This run uses the IHP SG13G2 PDK with a modified .lib file. The gates' delay, capacitance and power values were changed, so the results differ from those of the original IHP SG13G2. The other PDK files (.lef, .gds, wire RC) are unchanged.

File: src/rtl/mmio_pkg.sv
// -----------------------------------------------------------------------------
// mmio_pkg
// Shared definitions for the miniRV memory-mapped I/O bridge:
//   - default I/O page base (addr[31:12])
//   - register offsets within the I/O page (addr[11:0])
//   - bit positions inside the timer control register
//   - write-strobe bundle handed from the decoder to the timer
// -----------------------------------------------------------------------------
package mmio_pkg;

  localparam logic [19:0] IO_BASE_DEFAULT = 20'hfffff;

  localparam logic [11:0] OFF_SW     = 12'h000;
  localparam logic [11:0] OFF_LED    = 12'h001;
  localparam logic [11:0] OFF_DIG    = 12'h002;
  localparam logic [11:0] OFF_SW_CHG = 12'h003;
  localparam logic [11:0] OFF_TCNT   = 12'h004;
  localparam logic [11:0] OFF_TCMP   = 12'h005;
  localparam logic [11:0] OFF_TCTL   = 12'h006;

  localparam int TCTL_EN     = 0;
  localparam int TCTL_IRQ_EN = 1;
  localparam int TCTL_MATCH  = 2;

  // One-hot-or-zero write strobes for the timer registers.
  typedef struct packed {
    logic cnt;
    logic cmp;
    logic ctl;
  } tmr_wen_t;

endpackage

File: src/rtl/mmio_timer.sv
// -----------------------------------------------------------------------------
// mmio_timer
// Compare/wrap timer with a sticky match flag and a level interrupt.
//   clk, rst   : clock, synchronous active-high reset
//   tmr_wen    : decoded write strobes for TCNT / TCMP / TCTL
//   wdata      : core write data
//   tcnt, tcmp : counter and compare registers (for read-back)
//   tctl       : {match, irq_en, en}
//   irq        : match & irq_en, combinational of flops
// -----------------------------------------------------------------------------
module mmio_timer
  import mmio_pkg::*;
#(
  parameter int TMR_W = 32
) (
  input  logic             clk,
  input  logic             rst,
  input  tmr_wen_t         tmr_wen,
  input  logic [31:0]      wdata,
  output logic [TMR_W-1:0] tcnt,
  output logic [TMR_W-1:0] tcmp,
  output logic [2:0]       tctl,
  output logic             irq
);

  logic [TMR_W-1:0] tcnt_r;
  logic [TMR_W-1:0] tcmp_r;
  logic [TMR_W-1:0] tcnt_nxt_s;
  logic             en_r;
  logic             irq_en_r;
  logic             match_r;
  logic             match_nxt_s;
  logic             hit_s;

  // Counter and match-flag next state; core write beats wrap/increment,
  // a new match beats a W1C of the flag.
  always_comb begin
    hit_s       = en_r && (tcnt_r == tcmp_r);
    tcnt_nxt_s  = tcnt_r;
    match_nxt_s = match_r;
    if (tmr_wen.cnt) begin
      tcnt_nxt_s = wdata[TMR_W-1:0];
    end else if (hit_s) begin
      tcnt_nxt_s = {TMR_W{1'b0}};
    end else if (en_r) begin
      tcnt_nxt_s = tcnt_r + TMR_W'(1);
    end else begin
      tcnt_nxt_s = tcnt_r;
    end
    if (hit_s) begin
      match_nxt_s = 1'b1;
    end else if (tmr_wen.ctl && wdata[TCTL_MATCH]) begin
      match_nxt_s = 1'b0;
    end else begin
      match_nxt_s = match_r;
    end
  end

  // Timer register file.
  always_ff @(posedge clk) begin
    if (rst) begin
      tcnt_r   <= {TMR_W{1'b0}};
      tcmp_r   <= {TMR_W{1'b0}};
      en_r     <= 1'b0;
      irq_en_r <= 1'b0;
      match_r  <= 1'b0;
    end else begin
      tcnt_r  <= tcnt_nxt_s;
      match_r <= match_nxt_s;
      if (tmr_wen.cmp) begin
        tcmp_r <= wdata[TMR_W-1:0];
      end
      if (tmr_wen.ctl) begin
        en_r     <= wdata[TCTL_EN];
        irq_en_r <= wdata[TCTL_IRQ_EN];
      end
    end
  end

  assign tcnt = tcnt_r;
  assign tcmp = tcmp_r;
  assign tctl = {match_r, irq_en_r, en_r};
  assign irq  = match_r & irq_en_r;

endmodule

File: src/rtl/mmio_bridge.sv
// -----------------------------------------------------------------------------
// mmio_bridge
// Memory-mapped I/O bridge between the miniRV core data port and DRAM / board
// I/O. addr[31:12]==IO_BASE selects the I/O page; everything else is DRAM.
//   clk, rst    : clock, synchronous active-high reset
//   addr, wen   : core data address and write enable
//   wdata       : core write data
//   rdata       : combinational read data (DRAM or I/O register)
//   dram_rdata  : DRAM read data
//   dram_wen    : DRAM write enable (wen outside the I/O page)
//   sw          : raw asynchronous switches
//   led, dig    : LED and 7-segment registers
//   irq         : timer interrupt level
// -----------------------------------------------------------------------------
module mmio_bridge
  import mmio_pkg::*;
#(
  parameter logic [19:0] IO_BASE = IO_BASE_DEFAULT,
  parameter int          SW_W    = 24,
  parameter int          LED_W   = 24,
  parameter int          TMR_W   = 32
) (
  input  logic             clk,
  input  logic             rst,
  input  logic [31:0]      addr,
  input  logic             wen,
  input  logic [31:0]      wdata,
  output logic [31:0]      rdata,
  input  logic [31:0]      dram_rdata,
  output logic             dram_wen,
  input  logic [SW_W-1:0]  sw,
  output logic [LED_W-1:0] led,
  output logic [31:0]      dig,
  output logic             irq
);

  logic             io_sel_s;
  logic             io_wen_s;
  logic [11:0]      offset_s;
  logic             led_we_s;
  logic             dig_we_s;
  logic             chg_we_s;
  tmr_wen_t         tmr_wen_s;

  logic [LED_W-1:0] led_r;
  logic [31:0]      dig_r;
  logic [SW_W-1:0]  s1_r;
  logic [SW_W-1:0]  s2_r;
  logic [SW_W-1:0]  s3_r;
  logic [1:0]       prime_r;
  logic [SW_W-1:0]  sw_chg_r;
  logic [SW_W-1:0]  sw_chg_nxt_s;
  logic [SW_W-1:0]  chg_clr_s;
  logic [SW_W-1:0]  chg_set_s;

  logic [TMR_W-1:0] tcnt_s;
  logic [TMR_W-1:0] tcmp_s;
  logic [2:0]       tctl_s;
  logic [31:0]      io_rdata_s;

  assign io_sel_s = (addr[31:12] == IO_BASE);
  assign io_wen_s = wen & io_sel_s;
  assign offset_s = addr[11:0];
  assign dram_wen = wen & ~io_sel_s;

  // Write decode: one strobe per register, all low unless an I/O write hits it.
  always_comb begin
    led_we_s  = 1'b0;
    dig_we_s  = 1'b0;
    chg_we_s  = 1'b0;
    tmr_wen_s = '{cnt: 1'b0, cmp: 1'b0, ctl: 1'b0};
    if (io_wen_s) begin
      case (offset_s)
        OFF_LED:    led_we_s      = 1'b1;
        OFF_DIG:    dig_we_s      = 1'b1;
        OFF_SW_CHG: chg_we_s      = 1'b1;
        OFF_TCNT:   tmr_wen_s.cnt = 1'b1;
        OFF_TCMP:   tmr_wen_s.cmp = 1'b1;
        OFF_TCTL:   tmr_wen_s.ctl = 1'b1;
        default:    led_we_s      = 1'b0;
      endcase
    end else begin
      led_we_s = 1'b0;
    end
  end

  // LED and 7-segment output registers.
  always_ff @(posedge clk) begin
    if (rst) begin
      led_r <= {LED_W{1'b0}};
      dig_r <= 32'd0;
    end else begin
      if (led_we_s) begin
        led_r <= wdata[LED_W-1:0];
      end
      if (dig_we_s) begin
        dig_r <= wdata;
      end
    end
  end

  // Sticky change bits: W1C clear, new edge wins; edges are ignored until the
  // synchroniser chain has been refilled after reset (prime counter saturated).
  always_comb begin
    chg_clr_s    = chg_we_s ? wdata[SW_W-1:0] : {SW_W{1'b0}};
    chg_set_s    = (prime_r == 2'd3) ? (s2_r ^ s3_r) : {SW_W{1'b0}};
    sw_chg_nxt_s = (sw_chg_r & ~chg_clr_s) | chg_set_s;
  end

  // Switch synchroniser, edge-detect stage, prime counter and change register.
  always_ff @(posedge clk) begin
    if (rst) begin
      s1_r     <= {SW_W{1'b0}};
      s2_r     <= {SW_W{1'b0}};
      s3_r     <= {SW_W{1'b0}};
      prime_r  <= 2'd0;
      sw_chg_r <= {SW_W{1'b0}};
    end else begin
      s1_r     <= sw;
      s2_r     <= s1_r;
      s3_r     <= s2_r;
      sw_chg_r <= sw_chg_nxt_s;
      if (prime_r != 2'd3) begin
        prime_r <= prime_r + 2'd1;
      end
    end
  end

  mmio_timer #(
    .TMR_W (TMR_W)
  ) u_timer (
    .clk     (clk),
    .rst     (rst),
    .tmr_wen (tmr_wen_s),
    .wdata   (wdata),
    .tcnt    (tcnt_s),
    .tcmp    (tcmp_s),
    .tctl    (tctl_s),
    .irq     (irq)
  );

  // I/O read mux; narrow registers are zero-extended, holes read 0.
  always_comb begin
    io_rdata_s = 32'd0;
    case (offset_s)
      OFF_SW:     io_rdata_s[SW_W-1:0]  = s2_r;
      OFF_LED:    io_rdata_s[LED_W-1:0] = led_r;
      OFF_DIG:    io_rdata_s            = dig_r;
      OFF_SW_CHG: io_rdata_s[SW_W-1:0]  = sw_chg_r;
      OFF_TCNT:   io_rdata_s[TMR_W-1:0] = tcnt_s;
      OFF_TCMP:   io_rdata_s[TMR_W-1:0] = tcmp_s;
      OFF_TCTL:   io_rdata_s[2:0]       = tctl_s;
      default:    io_rdata_s            = 32'd0;
    endcase
  end

  assign rdata = io_sel_s ? io_rdata_s : dram_rdata;
  assign led   = led_r;
  assign dig   = dig_r;

endmodule

File: config.mk
export PLATFORM = ihp-sg13g2
export DESIGN_NAME = mmio_bridge
export DESIGN_NICKNAME = d
export VERILOG_FILES = /design/src/rtl/mmio_pkg.sv /design/src/rtl/mmio_timer.sv /design/src/rtl/mmio_bridge.sv
export SDC_FILE = /design/constraint.sdc
export NUM_CORES = 1
export LEC_CHECK = 0
export ABC_AREA = 1
export BUFFER_PORTS_ARGS = -buffer_cell sg13g2_buf_2
export CAP_MARGIN = 15
export CORE_MARGIN = 30
export CORE_UTILIZATION = 53
export CTS_BUF_LIST = sg13g2_buf_8
export CTS_CLUSTER_DIAMETER = 120
export DETAILED_ROUTE_END_ITERATION = 12
export LIB_FILES = /design/modified/sg13g2_stdcell_typ_1p20V_25C.lib
export PLACE_DENSITY = 0.8
export SLEW_MARGIN = 20
export SYNTH_ARGS = -nofsm -noshare
export SYNTH_HDL_FRONTEND = slang
export SYNTH_HIERARCHICAL = 1
export SYNTH_SLANG_ARGS = --single-unit
File: constraint.sdc
create_clock -name clk -period 2.85 [get_ports clk]
set_input_delay 0.57 -clock clk [delete_from_list [all_inputs] [get_ports clk]]
set_output_delay 0.57 -clock clk [all_outputs]
set_load 0.02 [all_outputs]
File: ihp-sg13g2_excerpts/config.mk
# From ihp-sg13g2/config.mk (excerpt)
# The design's config.mk overrides what is set with ?=.
export DONT_USE_CELLS += \
sg13g2_lgcp_1 \
sg13g2_sighold \
sg13g2_slgcp_1 \
sg13g2_dfrbp_2
export CORE_MARGIN ?= 17.5
export PLACE_DENSITY ?= 0.65
export MIN_ROUTING_LAYER    ?= Metal2
export MAX_ROUTING_LAYER    ?= Metal5
File: ihp-sg13g2_excerpts/tech.lef
# From ihp-sg13g2/lef/sg13g2_tech.lef (excerpt)
LAYER Metal2
  TYPE ROUTING ;
  DIRECTION VERTICAL ;
  PITCH 0.48 ;
  WIDTH 0.20 ;
END Metal2
LAYER Metal3
  TYPE ROUTING ;
  DIRECTION HORIZONTAL ;
  PITCH 0.42 ;
  WIDTH 0.20 ;
END Metal3
LAYER Metal4
  TYPE ROUTING ;
  DIRECTION VERTICAL ;
  PITCH 0.48 ;
  WIDTH 0.20 ;
END Metal4
LAYER Metal5
  TYPE ROUTING ;
  DIRECTION HORIZONTAL ;
  PITCH 0.42 ;
  WIDTH 0.20 ;
END Metal5
# From ihp-sg13g2/lef/sg13g2_stdcell.lef (excerpt)
SITE CoreSite
  CLASS CORE ;
  SIZE 0.48 BY 3.78 ;
END CoreSite
File: ihp-sg13g2_excerpts/setRC.tcl
# From ihp-sg13g2/setRC.tcl (excerpt)
# kohm/um and pF/um, for estimates until the routed wires are extracted.
set_layer_rc -layer Metal2 -resistance 2.53519E-03 -capacitance 1.69121E-04
set_layer_rc -layer Metal3 -resistance 1.54329E-03 -capacitance 1.82832E-04
set_layer_rc -layer Metal4 -resistance 6.31424E-04 -capacitance 1.66454E-04
set_layer_rc -layer Metal5 -resistance 6.84051E-04 -capacitance 8.57431E-05
set_wire_rc -signal -resistance 2.07259E-03 -capacitance 1.73072E-04
set_wire_rc -clock -resistance 2.48603E-03 -capacitance 1.44812E-04
File: ihp-sg13g2_excerpts/modified/cells.lib
/* modified .lib: these are not the original PDK's values */
/* Excerpt of the modified library that the flow read. It holds, for a selection of cell families,
   the type with the most instances after synthesis of the first run. Some cells of the worst setup
   path after synthesis of the first run are included. Delay tables are given for some arcs of that
   path, cut to the rows and columns near its slews and loads. Further tables are examples, with
   their first few index points only. Other cells, attributes and tables are omitted. */
/* /design/modified/sg13g2_stdcell_typ_1p20V_25C.lib (modified) */
library (sg13g2_stdcell_typ_1p20V_25C) {
  delay_model : table_lookup;
  capacitive_load_unit (1,pf);
  leakage_power_unit : "1pW";
  time_unit : "1ns";
  voltage_unit : "1V";
  nom_voltage : 1.2;
  power_lut_template (POWER_7x7ds1) {
    variable_1 : input_transition_time;
    variable_2 : total_output_net_capacitance;
  }
  lu_table_template (TIMING_DELAY_7x7ds1) {
    variable_1 : input_net_transition;
    variable_2 : total_output_net_capacitance;
  }
  power_lut_template (passive_POWER_7x1ds1) {
    variable_1 : input_transition_time;
  }
  cell (sg13g2_a21oi_1) {
    area : 9.072;
    cell_leakage_power : 49.2251;
    pin (Y) {
      direction : "output";
      function : "!((A1*A2)+B1)";
      timing () {
        related_pin : "A1";
        timing_sense : negative_unate;
        timing_type : combinational;
        cell_rise (TIMING_DELAY_7x7ds1) {
          index_1 ("0.0186, 0.0966");
          index_2 ("0.001, 0.0234");
          values ( \
            "0.0586378, 0.223379", \
            "0.0908097, 0.263952" \
          );
        }
      }
      internal_power () {
        related_pin : "B1";
        rise_power (POWER_7x7ds1) {
          index_1 ("0.0186, 0.0966");
          index_2 ("0.001, 0.0234");
          values ( \
            "0.00163154, 0.00195706", \
            "0.00158829, 0.00177601" \
          );
        }
      }
    }
    pin (A1) {
      direction : "input";
      capacitance : 0.00283308;
    }
    pin (A2) {
      direction : "input";
      capacitance : 0.00286652;
    }
    pin (B1) {
      direction : "input";
      capacitance : 0.00270559;
    }
  }
  cell (sg13g2_and2_1) {
    area : 9.072;
    cell_leakage_power : 111.464;
    pin (X) {
      direction : "output";
      function : "(A*B)";
      timing () {
        related_pin : "A";
        timing_sense : positive_unate;
        timing_type : combinational;
        cell_rise (TIMING_DELAY_7x7ds1) {
          index_1 ("0.0186, 0.0966, 0.174");
          index_2 ("0.001, 0.0234");
          values ( \
            "0.0623196, 0.126977", \
            "0.092578, 0.15815", \
            "0.112434, 0.178783" \
          );
        }
      }
    }
    pin (A) {
      direction : "input";
      capacitance : 0.00300022;
    }
    pin (B) {
      direction : "input";
      capacitance : 0.00299262;
    }
  }
  cell (sg13g2_buf_1) {
    area : 7.2576;
    cell_leakage_power : 65.087;
    pin (X) {
      direction : "output";
      function : "A";
    }
    pin (A) {
      direction : "input";
      capacitance : 0.00187861;
    }
  }
  cell (sg13g2_buf_8) {
    area : 23.5872;
    pin (X) {
      direction : "output";
      function : "A";
      timing () {
        related_pin : "A";
        timing_sense : positive_unate;
        timing_type : combinational;
        cell_rise (TIMING_DELAY_7x7ds1) {
          index_1 ("0.0186, 0.0966, 0.174");
          index_2 ("0.001, 0.1872");
          values ( \
            "0.0804534, 0.185344", \
            "0.134897, 0.241481", \
            "0.170317, 0.279729" \
          );
        }
      }
    }
    pin (A) {
      direction : "input";
      capacitance : 0.0071096;
    }
  }
  cell (sg13g2_dfrbpq_1) {
    area : 48.9888;
    cell_leakage_power : 357.361;
    pin (Q) {
      direction : "output";
      function : "IQ";
      timing () {
        related_pin : "CLK";
        timing_sense : non_unate;
        timing_type : rising_edge;
        cell_rise (TIMING_DELAY_7x7ds1) {
          index_1 ("0.0186, 0.0966");
          index_2 ("0.001, 0.0234, 0.039");
          values ( \
            "0.161001, 0.228203, 0.272818", \
            "0.199699, 0.267493, 0.312228" \
          );
        }
      }
    }
    pin (CLK) {
      direction : "input";
      capacitance : 0.00235423;
      internal_power () {
        rise_power (passive_POWER_7x1ds1) {
          index_1 ("0.0186, 0.0966, 0.174");
          values ( \
            "0.00817463, 0.00788877, 0.00790831" \
          );
        }
      }
    }
    pin (D) {
      direction : "input";
      capacitance : 0.00120668;
    }
    pin (RESET_B) {
      direction : "input";
      capacitance : 0.00432366;
    }
    ff (IQ,IQN) {
      clear : "RESET_B'";
      clocked_on : "CLK";
      next_state : "D";
    }
  }
  cell (sg13g2_inv_1) {
    area : 5.4432;
    cell_leakage_power : 37.8019;
    pin (Y) {
      direction : "output";
      function : "!(A)";
      timing () {
        related_pin : "A";
        timing_sense : negative_unate;
        timing_type : combinational;
        cell_fall (TIMING_DELAY_7x7ds1) {
          index_1 ("0.0966, 0.174");
          index_2 ("0.001, 0.0234, 0.039");
          values ( \
            "0.0623042, 0.185025, 0.244107", \
            "0.0791387, 0.238475, 0.30799" \
          );
        }
      }
    }
    pin (A) {
      direction : "input";
      capacitance : 0.00332624;
    }
  }
  cell (sg13g2_nand2_1) {
    area : 7.2576;
    cell_leakage_power : 55.247;
    pin (Y) {
      direction : "output";
      function : "!(A*B)";
      timing () {
        related_pin : "A";
        timing_sense : negative_unate;
        timing_type : combinational;
        cell_rise (TIMING_DELAY_7x7ds1) {
          index_1 ("0.0186, 0.0966, 0.174");
          index_2 ("0.001, 0.0234, 0.039");
          values ( \
            "0.0279431, 0.106838, 0.160018", \
            "0.0537579, 0.159301, 0.214378", \
            "0.0666405, 0.200869, 0.262524" \
          );
        }
      }
      internal_power () {
        related_pin : "B";
        rise_power (POWER_7x7ds1) {
          index_1 ("0.0186, 0.0966, 0.174");
          index_2 ("0.001, 0.0234, 0.039");
          values ( \
            "0.00201406, 0.00216639, 0.00214091", \
            "0.00185655, 0.00202584, 0.0020312", \
            "0.00197667, 0.00196217, 0.00200048" \
          );
        }
      }
    }
    pin (A) {
      direction : "input";
      capacitance : 0.00239532;
    }
    pin (B) {
      direction : "input";
      capacitance : 0.00247184;
    }
  }
  cell (sg13g2_nand4_1) {
    area : 10.8864;
    pin (Y) {
      direction : "output";
      function : "!(A*B*C*D)";
      timing () {
        related_pin : "A";
        timing_sense : negative_unate;
        timing_type : combinational;
        cell_fall (TIMING_DELAY_7x7ds1) {
          index_1 ("0.0966, 0.174");
          index_2 ("0.001, 0.0234");
          values ( \
            "0.102439, 0.331486", \
            "0.125095, 0.372376" \
          );
        }
      }
    }
    pin (A) {
      direction : "input";
      capacitance : 0.00238295;
    }
    pin (B) {
      direction : "input";
      capacitance : 0.00249858;
    }
    pin (C) {
      direction : "input";
      capacitance : 0.00251413;
    }
    pin (D) {
      direction : "input";
      capacitance : 0.00248945;
    }
  }
  cell (sg13g2_nor2_1) {
    area : 7.2576;
    cell_leakage_power : 38.1448;
    pin (Y) {
      direction : "output";
      function : "!(A+B)";
    }
    pin (A) {
      direction : "input";
      capacitance : 0.00294946;
    }
    pin (B) {
      direction : "input";
      capacitance : 0.00283149;
    }
  }
  cell (sg13g2_nor2b_2) {
    area : 12.7008;
    pin (Y) {
      direction : "output";
      function : "!(A+!B_N)";
      timing () {
        related_pin : "A";
        timing_sense : negative_unate;
        timing_type : combinational;
        cell_rise (TIMING_DELAY_7x7ds1) {
          index_1 ("0.0966, 0.174, 0.3294, 0.6408");
          index_2 ("0.001, 0.0468");
          values ( \
            "0.0743927, 0.293252", \
            "0.0894696, 0.341942", \
            "0.11042, 0.425813", \
            "0.137432, 0.552405" \
          );
        }
      }
    }
    pin (A) {
      direction : "input";
      capacitance : 0.0055015;
    }
    pin (B_N) {
      direction : "input";
      capacitance : 0.00260006;
    }
  }
  cell (sg13g2_o21ai_1) {
    area : 9.072;
    cell_leakage_power : 53.1888;
    pin (Y) {
      direction : "output";
      function : "!((A1+A2)*B1)";
      timing () {
        related_pin : "A1";
        timing_sense : negative_unate;
        timing_type : combinational;
        cell_rise (TIMING_DELAY_7x7ds1) {
          index_1 ("0.0186, 0.0966");
          index_2 ("0.001, 0.0234, 0.039");
          values ( \
            "0.0721888, 0.241517, 0.357463", \
            "0.102976, 0.276515, 0.392766" \
          );
        }
      }
    }
    pin (A1) {
      direction : "input";
      capacitance : 0.00323669;
    }
    pin (A2) {
      direction : "input";
      capacitance : 0.00320698;
    }
    pin (B1) {
      direction : "input";
      capacitance : 0.00308124;
    }
  }
  cell (sg13g2_or2_1) {
    area : 9.072;
    cell_leakage_power : 99.9586;
    pin (X) {
      direction : "output";
      function : "(A+B)";
      timing () {
        related_pin : "A";
        timing_sense : positive_unate;
        timing_type : combinational;
        cell_rise (TIMING_DELAY_7x7ds1) {
          index_1 ("0.0186, 0.0966, 0.174");
          index_2 ("0.001, 0.0234, 0.039");
          values ( \
            "0.057494, 0.124788, 0.169089", \
            "0.095401, 0.163229, 0.207584", \
            "0.119847, 0.188561, 0.232875" \
          );
        }
      }
    }
    pin (A) {
      direction : "input";
      capacitance : 0.00187625;
    }
    pin (B) {
      direction : "input";
      capacitance : 0.00174581;
    }
  }
  cell (sg13g2_tiehi) {
    area : 7.2576;
    cell_leakage_power : 40.6463;
    pin (L_HI) {
      direction : "output";
      function : "1";
    }
  }
  cell (sg13g2_xnor2_1) {
    area : 14.5152;
    cell_leakage_power : 81.8021;
    pin (Y) {
      direction : "output";
      function : "!(A^B)";
      timing () {
        related_pin : "A";
        timing_sense : non_unate;
        timing_type : combinational;
        cell_rise (TIMING_DELAY_7x7ds1) {
          index_1 ("0.0186, 0.0966, 0.174");
          index_2 ("0.001, 0.0234, 0.039");
          values ( \
            "0.0576599, 0.1976, 0.292928", \
            "0.0868541, 0.231698, 0.327412", \
            "0.10499, 0.261149, 0.35769" \
          );
        }
      }
    }
    pin (A) {
      direction : "input";
      capacitance : 0.00511583;
    }
    pin (B) {
      direction : "input";
      capacitance : 0.00463036;
    }
  }
}
(results with the modified .lib)
Word-level counts from Yosys, hierarchy flattened
Cells that the tools add are included.
{ "totals": {"register_bits": 221, "in_bits": 123, "out_inout_bits": 90, "wordCells": 58} }
{ "classes": {"addsub": 2, "eq_ne": 10, "mux": 21, "bitwise_logic": 8, "n_reduce_logical": 5} }
{ "op_table": {"columns": ["cell", "n"], "rows": [
  ["two-way mux 32 bit", 4],
  ["case mux 21 bit (6 select lines)", 1],
  ["two-way mux 24 bit", 2],
  ["equality test 12 x 3 -> 1 bit, second input constant", 3],
  ["adder 32 x 1 -> 32 bit, second input constant", 1],
  ["equality test 32 bit", 1],
  ["bitwise AND 24 bit", 1],
  ["equality test 12 x 2 -> 1 bit, second input constant", 2],
  ["NOT 24 bit", 1],
  ["OR 24 bit", 1],
  ["case mux 8 bit (3 select lines)", 1],
  ["XOR 24 bit", 1],
  ["case mux 3 bit (7 select lines)", 1],
  ["equality test 20 bit, second input constant", 1],
  ["equality test 12 x 1 -> 1 bit, second input constant", 1],
  ["zero test 12 bit", 1],
  ["two-way mux 1 bit", 11],
  ["bitwise AND 1 bit", 3],
  ["two-way mux 3 bit", 1],
  ["nonzero test 3 bit", 1],
  ["adder 2 x 1 -> 2 bit, second input constant", 1],
  ["equality test 2 bit, second input constant", 1],
  ["logical AND 1 bit", 2],
  ["inequality test 2 bit, second input constant", 1],
  ["other kinds (2)", 2]
]} }

Longest topological paths before layout
Gate-level depths: netlist of the first run.
{ "logic_depth": {"word_depth": 7, "ltp_mapped": 19, "depth_no_buf": 18} }

Hierarchy
The synthesis of the first run kept the hierarchy.
{ "by_module_without_submodules": {"columns": ["module", "instances", "cells_per_inst", "area_each_um2", "seq_area_each_um2"], "rows": [
  ["mmio_bridge", 1, 1062, 15402.1, 7544.3],
  ["mmio_timer", 1, 454, 6680.7, 3282.2]
]} }

Least setup slack after synthesis of the first run
OpenSTA, ideal clock, no wires.
{ "synth_path": {"kind": "register -> register", "start": "reg u_timer.tcnt_r[0], in the netlist u_timer/tcnt[0]", "end": "reg u_timer.tcnt_r[29], in the netlist u_timer/tcnt[29]", "setup_ns": 0.136, "arrival_time_ns": 2.962, "required_time_ns": 2.714, "slack_ns": -0.248, "stages_incl_launch_ff": 20, "path_buffers": 1, "synth_period_minus_slack_ns": 3.098, "cell_sequence": "dfrbpq_1 -> buf_8 -> nand3_1 -> nor2b_2 -> nand4_1 -> nor2_2 -> nand4_1 -> nor2_2 -> nand4_1 -> nor2_2 -> nand4_1 -> nor2_2 -> nand4_1 -> nor2_2 -> nand4_1 -> nor2b_2 -> inv_1 -> nand2_1 -> nand3_1 -> a21oi_1"} }
{ "synth_between": {"elab_chain_cells": 4, "word_cells_on_any_way": 7, "classes_between": "add/sub (1); eq/ne (1); mux (3); reduce/logical (2)"} }
{ "synth_rtl": {"columns": ["item", "line", "rtl"], "rows": [
  ["from (decl)", "mmio_timer.sv:26", "logic [TMR_W-1:0] tcnt_r;"],
  ["from (signal assigned)", "mmio_timer.sv:62", "tcnt_r <= {TMR_W{1'b0}};"],
  ["from (signal assigned)", "mmio_timer.sv:68", "tcnt_r <= tcnt_nxt_s;"],
  ["adder 32 x 1 -> 32 bit / equality test 32 bit (equally long branches)", "mmio_timer.sv:46, mmio_timer.sv:38", null],
  ["two-way mux 32 bit / logical AND 1 bit (equally long branches)", "mmio_timer.sv:45, mmio_timer.sv:38", null],
  ["two-way mux 32 bit", "mmio_timer.sv:43", "end else if (hit_s) begin"],
  ["two-way mux 32 bit", "mmio_timer.sv:41", "if (tmr_wen.cnt) begin"]
]} }
Several ways; a longest one is shown, not always the timed one. The select of a mux whose other input is x is not followed.
A chain may end at the register's enable or synchronous reset.

Final worst setup path of the first run
{ "layout_path": {"start": "reg u_timer.tcnt_r[1], in the netlist u_timer/tcnt[1]", "end": "reg u_timer.tcnt_r[31], in the netlist u_timer/tcnt[31]"} }
Same word-level chain as after synthesis.

Cells and area after synthesis of the first run, for the excerpt's cell types
{ "synth_cell_usage": {"columns": ["cell", "n", "area_um2"], "rows": [
  ["nand2_1", 286, 2075.7],
  ["dfrbpq_1", 221, 10826.5],
  ["a21oi_1", 186, 1687.4],
  ["inv_1", 153, 832.8],
  ["nor2_1", 117, 849.1],
  ["o21ai_1", 68, 616.9],
  ["and2_1", 55, 499.0],
  ["buf_1", 50, 362.9],
  ["nand4_1", 47, 511.7],
  ["buf_8", 15, 353.8],
  ["xnor2_1", 4, 58.1],
  ["nor2b_2", 2, 25.4],
  ["tiehi", 2, 14.5],
  ["or2_1", 1, 9.1],
  ["types not in the excerpt (22)", 309, 3360.0],
  ["all cells", 1516, 22082.8]
]} }

Cell delays on the worst setup path before layout of the first run
OpenSTA, ideal clock, no wires.
{ "synth_launch": {"kind": "register -> register", "launch_clock_arrival_ns": 0.0000} }
{ "synth_path_arcs": {"columns": ["cell", "pins", "edges", "in_slew_ns", "fanout", "load_pF", "cell_delay_ns"], "rows": [
  ["dfrbpq_1", "CLK -> Q", "rise -> rise", 0.0000, 2, 0.0106, 0.1806],
  ["buf_8", "A -> X", "rise -> rise", 0.0557, 7, 0.0226, 0.1186],
  ["nand3_1", "A -> Y", "rise -> fall", 0.0381, 3, 0.0102, 0.1320],
  ["nor2b_2", "A -> Y", "fall -> rise", 0.1397, 4, 0.0115, 0.1371],
  ["nand4_1", "A -> Y", "rise -> fall", 0.1214, 3, 0.0101, 0.2047],
  ["nor2_2", "B -> Y", "fall -> rise", 0.1920, 4, 0.0116, 0.1629],
  ["nand4_1", "A -> Y", "rise -> fall", 0.1360, 3, 0.0101, 0.2104],
  ["nor2_2", "B -> Y", "fall -> rise", 0.1946, 3, 0.0082, 0.1412],
  ["nand4_1", "A -> Y", "rise -> fall", 0.1172, 3, 0.0101, 0.2031],
  ["nor2_2", "B -> Y", "fall -> rise", 0.1913, 3, 0.0082, 0.1405],
  ["nand4_1", "A -> Y", "rise -> fall", 0.1165, 3, 0.0100, 0.2023],
  ["nor2_2", "B -> Y", "fall -> rise", 0.1905, 3, 0.0082, 0.1403],
  ["nand4_1", "A -> Y", "rise -> fall", 0.1163, 3, 0.0100, 0.2023],
  ["nor2_2", "B -> Y", "fall -> rise", 0.1905, 3, 0.0082, 0.1403],
  ["nand4_1", "A -> Y", "rise -> fall", 0.1163, 3, 0.0101, 0.2034],
  ["nor2b_2", "A -> Y", "fall -> rise", 0.1918, 3, 0.0105, 0.1458],
  ["inv_1", "A -> Y", "rise -> fall", 0.1269, 2, 0.0048, 0.0920],
  ["nand2_1", "A -> Y", "fall -> rise", 0.0639, 1, 0.0024, 0.0489],
  ["nand3_1", "A -> Y", "rise -> fall", 0.0392, 1, 0.0029, 0.0765],
  ["a21oi_1", "A1 -> Y", "fall -> rise", 0.0642, 1, 0.0012, 0.0789]
]} }
{ "synth_path_end": {"arrival_time_ns": 2.9619, "required_time_ns": 2.7138, "slack_ns": -0.2480} }

(results with the modified .lib)
==> impl_metrics.ini, run 1 <==
[status]
status = finished, violations left
violations = setup timing

[timing]
setup_ws_ns = -0.548
hold_slack_ns = 0.266
finalSetupTns_ns = -4.13
setup_viol = 12
layout_worst_path_cycle_share_pct = 119
period_minus_slack_ns = 3.40
hold_viol = 0
timing.fmax_ghz = 0.294
max-slew-margin-rel_pct = 81.3
skew_ns = 0.0304
drv_slew = 0
drv_fanout = 0
tightest_slew_ns = 0.468
rsz0062_at_grt = yes

[placed_design]
placed_area_sq_um = 25900
place_ws_ns = -0.168
dp_hpwl_microns = 49400
io_buffers = 212
place_inst = 2040
place_congestion = 0.556

[finish]
antennaDiodeCount = 0
utilization_pct = 68.6
nNetsFinal = 2267
fillers = 2031
design_area_sq_um = 28000
drive_gt1_share_pct = 19.6
area_growth_pct = 26.7
final_common_cell = nand2_1
final_cells = 2143
final_cell_mix = nand2_1 (267), buf_2 (234), tiehi (221)

[yosys]
ys_seq_area_share_pct = 49.0
synthCells = 1516
yosys-mux-area-fraction_pct = 0
synth_comb_area_leader = simple AND/OR/NAND/NOR gates
ys_ff_latch = 221
synthDistinctLibCells = 36
syn_area_sq_um = 22100
synth.avg_cell_area_sq_um = 14.6
synthSimpleGateAreaFrac_pct = 28.2
yosys_warnings = 4
synth-compound-area-share_pct = 13.5
synth-xor-area-share_pct = 0.526

[grt]
grt_pass1_vias = 11800
overflow = 0
grt_use_total_pct = 11.2
grt_max_degree = 9
grt_pass1_wl_microns = 88500
antenna_found_initial = 0

[power_and_ir_drop]
p_clk_share_pct = 33.2
p_int_mw = 4.27
p_sw_uw = 878
ir_drop_mv = 2.58
powerDensity_nw_per_um2 = 184
finalPower_mw = 5.15
swShare_pct = 17.1
power.share.sequential_pct = 61.1
power.share.combinational_pct = 5.7
p_leak_nw = 642

[setup_path]
rr_worst_depth = 19
critPathKind = flop to flop
required_ns = 3.14
r2r-start = u_timer/tcnt[1]
start_kind = flop
reg2reg_to = u_timer/tcnt[31]
r2r_slack_ns = -0.55
worstPathMaxFanout = 3
cp-end-kind = flop
arrival_ns = 3.69

[cts]
cts_made_buffers = 33
cts_root_buf = buf_8
ctsHoldBuffers = 0
clk_latency_ns = 0.42
cts_tree = done
clk_pin_slew_ns = 0.05
clockBufferDepth = 3
cts.sinks = 221
cts_max_level = 2

[route]
final_antenna_net_count = 0
drc = 0
num_vias = 12600
wl_per_cell_microns = 28.7
viasPerCell = 5.88
drtPass1Iterations = 5
drt_iter0_markers = 1241
wl_microns = 61500

[floorplanning]
num_rows = 53
die_w_microns = 264
die_h_microns = 264
n_tap_cell = 0
initial_core_util_pct = 54.2
core_sq_um = 40800
io-pin-count = 213
dieArea_sq_um = 69800

[worst_hold_path]
min_to = s2_r[17]
holdPathStages = 1
hold_class = flop to flop
hold_start = s1_r[17]

[flow_run]
max_cap_viol_count = 0
## how the worst max path moves through the flow
stage / from / slack (ns) / end
finish: u_timer/tcnt[1] / -0.55 / u_timer/tcnt[31]
global route: u_timer/tcnt[1] / -0.69 / u_timer/tcnt[31]
CTS: u_timer/tcnt[1] / -0.07 / u_timer/tcnt[30]
detailed placement: u_timer/tcnt[1] / -0.17 / u_timer/tcnt[31]
global placement: u_timer/tcnt[1] / -0.09 / u_timer/tcnt[31]
floorplan: u_timer/tcnt[0] / -0.25 / u_timer/tcnt[29]
## kinds of logic (layout without fill, tap and decap cells)
group | count (synthesis) | after routing
xor+xnor | 8 | 8
flops | 221 | 221
other cells | 2 | 221
buf+inv | 247 | 655
simple gates | 723 | 723
compound gates | 315 | 315
## power groups by stage
stage | registers (mW) | clock network [mW] | logic [mW]
after floorplan | 3.18 | 0 | 0.126
after global placement | 3.19 | 0 | 0.263
after detailed placement | 3.19 | 0 | 0.267
after CTS | 3.14 | 1.71 | 0.268
after global routing | 3.14 | 1.82 | 0.322
final | 3.14 | 1.71 | 0.295
## what timing repair did
action | in CTS | in global routing
pin swaps | 3 | 42
resized for setup | 10 | 124
setup buffers | 46 | 43
endpoints found under the setup margin | 29 | 52
## area by class of cell
type                            instances  area, sq um  area share (%)
Multi-Input combinational cell       1046         9520            34.0
Inverter                              156          876            3.13
Clock buffer                           34          802            2.87
Timing Repair Buffer                  465         4350            15.5
Sequential cell                       221        10800            38.7
Tie cell                              221         1600            5.73
## Yosys cell counts, drive strengths merged
master	number	area, sq um
o21ai	68	617
nor3	2	25.4
dfrbpq	221	10800
and2	55	499
nor4	5	54.4
nor2b	9	88.9
a221oi	1	14.5
a21oi	189	1730
tiehi	2	14.5
inv	156	873
a21o	3	38.1
nor2	130	991
xnor2	4	58.1
and3	22	279
or2	1	9.07
xor2	4	58.1
nand2	297	2200
nand3b	2	25.4
and4	2	29.0
nand2b	85	913
nand3	66	599
buf	91	1050
nand4	47	512
a22oi	54	586
## state kept, by name, summed over array words and instances (netlist names)
register / flops
u_timer/tcmp: 32
dig: 32
s1_r: 24
led: 24
u_timer/tcnt: 32
u_timer/en_r: 1
prime_r: 2
sw_chg_r: 24
u_timer/match_r: 1
u_timer/irq_en_r: 1
s2_r: 24
s3_r: 24
## critical path: stages (launching register included)
cell and delay (ns):
dfrbpq_2 0.22, nand3_1 0.21, nor2b_2 0.13, nand4_1 0.22
nor2_2 0.15, nand4_1 0.19, nor2_2 0.17, nand4_1 0.15
buf_2 0.19, nor2_2 0.10, nand4_1 0.19, buf_1 0.17
nor2_2 0.11, nand4_1 0.22, nor2_2 0.13, nand4_1 0.20
nor2b_2 0.16, nand4_1 0.17, nand3_1 0.10, a21oi_1 0.09
## layer usage
metal	global-route usage, %	routed length (microns)	part of all wire (%)	up-vias
Metal4	1.01	6190	10	19
Metal2	28.3	30000	49	5592
Metal3	16.7	25200	41	806
Metal5	0	80	0.13	-
Metal1	-	-	-	6180
(Power assumes the default switching activity.)
==> inputs of run 2 (changes only) <==
- CORE_UTILIZATION: 53 -> 58
- PLACE_DENSITY: 0.8 -> 0.83
- clock period: 2.85 -> 3.15 ns (I/O delays scaled with it)
(results with the modified .lib)
==> run 2 against run 1 <==
Against the previous run: the flow still finishes with violations (setup timing); sequential cell count unchanged; global-route usage rose by 0.30 points; worst setup slack improved by 0.45 ns; sequential power is 9.6% lower; via count down 1.8%; register-to-register slack better by 0.45 ns; highest routed layer unchanged.
==> impl_metrics.ini, run 2 (synthesis gave the netlist of run 1 again) <==
[placed_design]
place_ws_ns = -0.145
dp_hpwl_microns = 49000
place_congestion = 0.559
placed_area_sq_um = 25800
place_inst = 2020
io_buffers = 212

[cts]
clockBufferDepth = 3
cts_root_buf = buf_8
cts.sinks = 221
cts_tree = done
cts_made_buffers = 33
cts_max_level = 2
clk_latency_ns = 0.42
clk_pin_slew_ns = 0.05

[route]
drt_iter0_markers = 1198
wirelength_metal2_microns = 29500
wl_microns = 59100
num_vias = 12400
dr_wl_metal3_microns = 24600
viasPerCell = 5.97
metal4_length_microns = 4840
drtPass1Iterations = 5
routed.top_layer = Metal5
final_antenna_net_count = 0
drc = 0
wl_per_cell_microns = 28.5

[finish]
multi_input_area_sq_um = 9320
drive_gt1_share_pct = 16.2
area_growth_pct = 21.1
final_common_cell = nand2_1
final_cell_mix = nand2_1 (286), buf_2 (239), tiehi (221)
fillers = 1877
antennaDiodeCount = 0
final_cells = 2072
final-seq-area_sq_um = 10800
nNetsFinal = 2196
design_area_sq_um = 26700
utilization_pct = 71.2

[floorplanning]
dieArea_sq_um = 65100
die_w_microns = 255
num_rows = 51
io-pin-count = 213
n_tap_cell = 0
initial_core_util_pct = 58.8
core_sq_um = 37600
die_h_microns = 255

[power_and_ir_drop]
p_leak_nw = 539
ir_drop_mv = 7.88
finalPower_mw = 4.64
powerDensity_nw_per_um2 = 174

[timing]
rsz0062_at_grt = yes
drv_slew = 0
timing.fmax_ghz = 0.308
hold_viol = 0
tightest_slew_ns = 0.440
drv_fanout = 0
setup_viol = 4
period_minus_slack_ns = 3.25
skew_ns = 0.0365
setup_ws_ns = -0.101
layout_worst_path_cycle_share_pct = 103
max-slew-margin-rel_pct = 82.4

[setup_path]
critPathKind = flop to flop
required_ns = 3.42
arrival_ns = 3.52
worstPathMaxFanout = 3
cp-end-kind = flop
start_kind = flop

[grt]
overflow = 0
grt_pass1_wl_microns = 85700
grt_max_degree = 9
grt_pass1_vias = 11500
grt_use_total_pct = 11.5
antenna_found_initial = 0

[status]
status = finished, violations left
violations = setup timing

[worst_hold_path]
hold_class = flop to flop

[flow_run]
max_cap_viol_count = 0
[run 2: cell types whose count changed in the layout (fill, tap and decap cells not counted), moves of 5 or more]
cell and change:
a21oi_1 +9, a21oi_2 -9, nor2_2 -20, buf_1 -40, nand2_1 +19, nor2_1 +20, buf_8 -31, nand2_2 -19
buf_2 +5, buf_4 -5
[run 2: power by group]
group,total [mW],switching [mW],internal (mW)
sequential,2.84,0.0138,2.83
clock,1.55,0.623,0.924
combinational,0.251,0.154,0.0967
[run 2: worst max-delay path, stage by stage, from the launching register on]
cell and delay, ns:
dfrbpq_1 0.21, nand3_1 0.16, nor2b_2 0.11, nand4_1 0.13, buf_2 0.16, nor2_2 0.08
nand4_1 0.18, nor2_2 0.15, nand4_1 0.19, nor2_2 0.14, nand4_1 0.20, nor2_2 0.16
nand4_1 0.20, nor2_2 0.15, nand4_1 0.21, nor2b_2 0.16, buf_1 0.18, inv_2 0.08
nand2_1 0.05, nand3_1 0.09, a21oi_1 0.10
[run 2: path summary, 6_finish.rpt]
check	from	to	slack, ns	depth (start not counted)
setup / recovery	u_timer/tcnt[2]	u_timer/tcnt[29]	-0.10	20
hold / removal	s1_r[0]	s2_r[0]	0.27	1
setup reg to reg	u_timer/tcnt[2]	u_timer/tcnt[29]	-0.10	20
hold reg to reg	s1_r[0]	s2_r[0]	0.27	1
[run 2: per-stage QoR]
step	setup TNS, ns	hold WS [ns]
2_1_floorplan	0	0.252
6_report	-0.139	0.265
5_1_grt	-0.974	0.271
3_3_place_gp	0	0.253
4_1_cts	0	0.267
3_5_place_dp	-1.72	0.254
[run 2: metal layers]
layer / vias to the layer above / GRT usage, %
Metal2: 5599 / 29.3
Metal4: 12 / 0.430
Metal5: - / 0
Metal3: 727 / 17.4
Metal1: 6026 / -
[run 2: what timing repair did]
item                                    CTS  global route
setup buffers                             4            14
pin swaps                                 1             8
endpoints found under the setup margin    1            27
endpoints found under the hold margin     0             0
hold buffers                              0             0
resized for setup                         0             8
[run 2: layout make-up]
cell class	count	share of cell area, %
inverter	156	3.27
sequential	221	40.5
timing repair buffer	394	12.3
tie	221	6.00
clock buffer	34	3.00
multi-input combinational	1046	34.9
==> inputs of run 3 (changes only) <==
- CTS_BUF_LIST: sg13g2_buf_8 -> sg13g2_buf_4
- clock period: 3.15 -> 3.05 ns (I/O delays scaled with it)
(results with the modified .lib)
==> run 3 against run 2 <==
Against the previous run: the run still ends with setup timing unresolved; worst setup slack worse by 0.33 ns; critical path depth down 1; sequential share of layout area about the same; first-iteration DRC count down 2.3%; maximum frequency down 6.6%; clock-buffer cell count down 1; global-route usage up 0.39 points; die area unchanged; sequential cell count unchanged; largest cell class unchanged.
==> impl_metrics.ini, run 3 (synthesis gave the netlist of run 1 again) <==
[grt]
antenna_found_initial = 0
overflow = 0
grt_pass1_vias = 11800
grt_use_total_pct = 11.9
grt_pass1_wl_microns = 88500
grt_max_degree = 9

[route]
wl_microns = 60200
routed.top_layer = Metal5
dr_wl_metal3_microns = 24600
metal4_length_microns = 5600
drt_iter0_markers = 1170
final_antenna_net_count = 0
num_vias = 12500
wirelength_metal2_microns = 29700
wl_per_cell_microns = 28.6
viasPerCell = 5.95
drtPass1Iterations = 5
drc = 0

[finish]
drive_gt1_share_pct = 16.8
final_cell_mix = nand2_1 (281), buf_2 (236), tiehi (221)
area_growth_pct = 21.1
final-seq-area_sq_um = 10800
antennaDiodeCount = 0
final_common_cell = nand2_1
final_cells = 2104
nNetsFinal = 2228
design_area_sq_um = 26700
fillers = 1844
utilization_pct = 71.2
multi_input_area_sq_um = 9360

[cts]
clockBufferDepth = 3
cts_max_level = 2
cts_tree = done
cts_made_buffers = 33
clk_pin_slew_ns = 0.08
cts_root_buf = buf_4
cts.sinks = 221
clk_latency_ns = 0.61

[placed_design]
placed_area_sq_um = 25800
io_buffers = 212
place_inst = 2017
place_congestion = 0.545
dp_hpwl_microns = 48600
place_ws_ns = -0.112

[power_and_ir_drop]
p_int_mw = 3.47
p_sw_uw = 750
power.share.combinational_pct = 6.1
ir_drop_mv = 2.78
p_clk_share_pct = 24.8
p_leak_nw = 538
swShare_pct = 17.8
power.share.sequential_pct = 69.1
powerDensity_nw_per_um2 = 158

[setup_path]
arrival_ns = 3.90
critPathKind = flop to flop
worstPathMaxFanout = 4
cp-end-kind = flop
required_ns = 3.47
start_kind = flop

[timing]
rsz0062_at_grt = yes
drv_slew = 0
setup_ws_ns = -0.429
layout_worst_path_cycle_share_pct = 114
tightest_slew_ns = 0.439
hold_viol = 0
skew_ns = 0.0689
setup_viol = 9
hold_slack_ns = 0.234
drv_fanout = 0
max-slew-margin-rel_pct = 82.5
timing.fmax_ghz = 0.287
period_minus_slack_ns = 3.48

[floorplanning]
io-pin-count = 213
n_tap_cell = 0
die_w_microns = 255
initial_core_util_pct = 58.8
dieArea_sq_um = 65100
num_rows = 51
die_h_microns = 255
core_sq_um = 37600

[status]
status = finished, violations left
violations = setup timing

[worst_hold_path]
hold_class = input pin to flop

[flow_run]
max_cap_viol_count = 0
[run 3: cell count changes in the layout (fill, tap and decap cells not counted), sizes merged]
cell  change
buf      +31
inv       +1
[run 3: layout make-up]
| class | instances | share of cell area [%] |
|---|---|---|
| inverter | 156 | 3.28 |
| multi-input combinational | 1046 | 35.0 |
| clock inverter | 1 | 0.0271 |
| sequential | 221 | 40.5 |
| timing repair buffer | 426 | 13.4 |
| tie | 221 | 6.00 |
| clock buffer | 33 | 1.79 |
[run 3: worst max-delay path, stage by stage, from the launching register on]
cell	delay, ns
dfrbpq_2	0.23
nand3_1	0.15
nor2b_2	0.11
nand4_1	0.20
nor2_2	0.18
nand4_1	0.23
buf_1	0.19
nor2_2	0.10
nand4_1	0.25
nor2_2	0.15
nand4_1	0.19
nor2_2	0.15
nand4_1	0.20
nor2_2	0.16
nand4_1	0.26
nor2b_2	0.20
nand2_2	0.09
nand2b_1	0.06
nand3_1	0.09
a21oi_1	0.12
[run 3: final timing paths]
kind                            to  slack [ns]             from  cells after the start
setup / recovery  u_timer/tcnt[30]       -0.43  u_timer/tcnt[0]                     19
hold / removal             s1_r[2]        0.23            sw[2]                      2
setup reg to reg  u_timer/tcnt[30]       -0.43  u_timer/tcnt[0]                     19
hold reg to reg           s2_r[11]        0.27         s1_r[11]                      1
[run 3: per-layer routing]
| metal | GRT usage [%] | vias up |
|---|---|---|
| Metal4 | 1.24 | 33 |
| Metal2 | 30.1 | 5583 |
| Metal1 | - | 6090 |
| Metal3 | 17.5 | 813 |
| Metal5 | 0.0158 | - |
[run 3: stage by stage]
step                total power [mW]  setup TNS (ns)
global route                    4.34           -3.76
global placement                3.22         -0.0195
finish                          4.22           -2.69
detailed placement              3.23           -1.10
CTS                             4.20               0
floorplan                       3.09          -0.107
[run 3: repair_timing]
action                                 4_1_cts  5_1_grt
endpoints found under the hold margin        0        0
pin swaps                                    3       15
setup endpoints to repair                   13       43
setup buffers                               41       25
hold buffers                                 0        0
gates resized for setup                      1       36
[run 3: power by group through the flow]
stage          registers, mW  logic (mW)  clock network [mW]
2_1_floorplan           2.97       0.118                   0
3_3_place_gp            2.98       0.244                   0
3_5_place_dp            2.98       0.249                   0
4_1_cts                 2.91       0.250                1.04
5_1_grt                 2.91       0.286                1.14
6_report                2.91       0.259                1.05
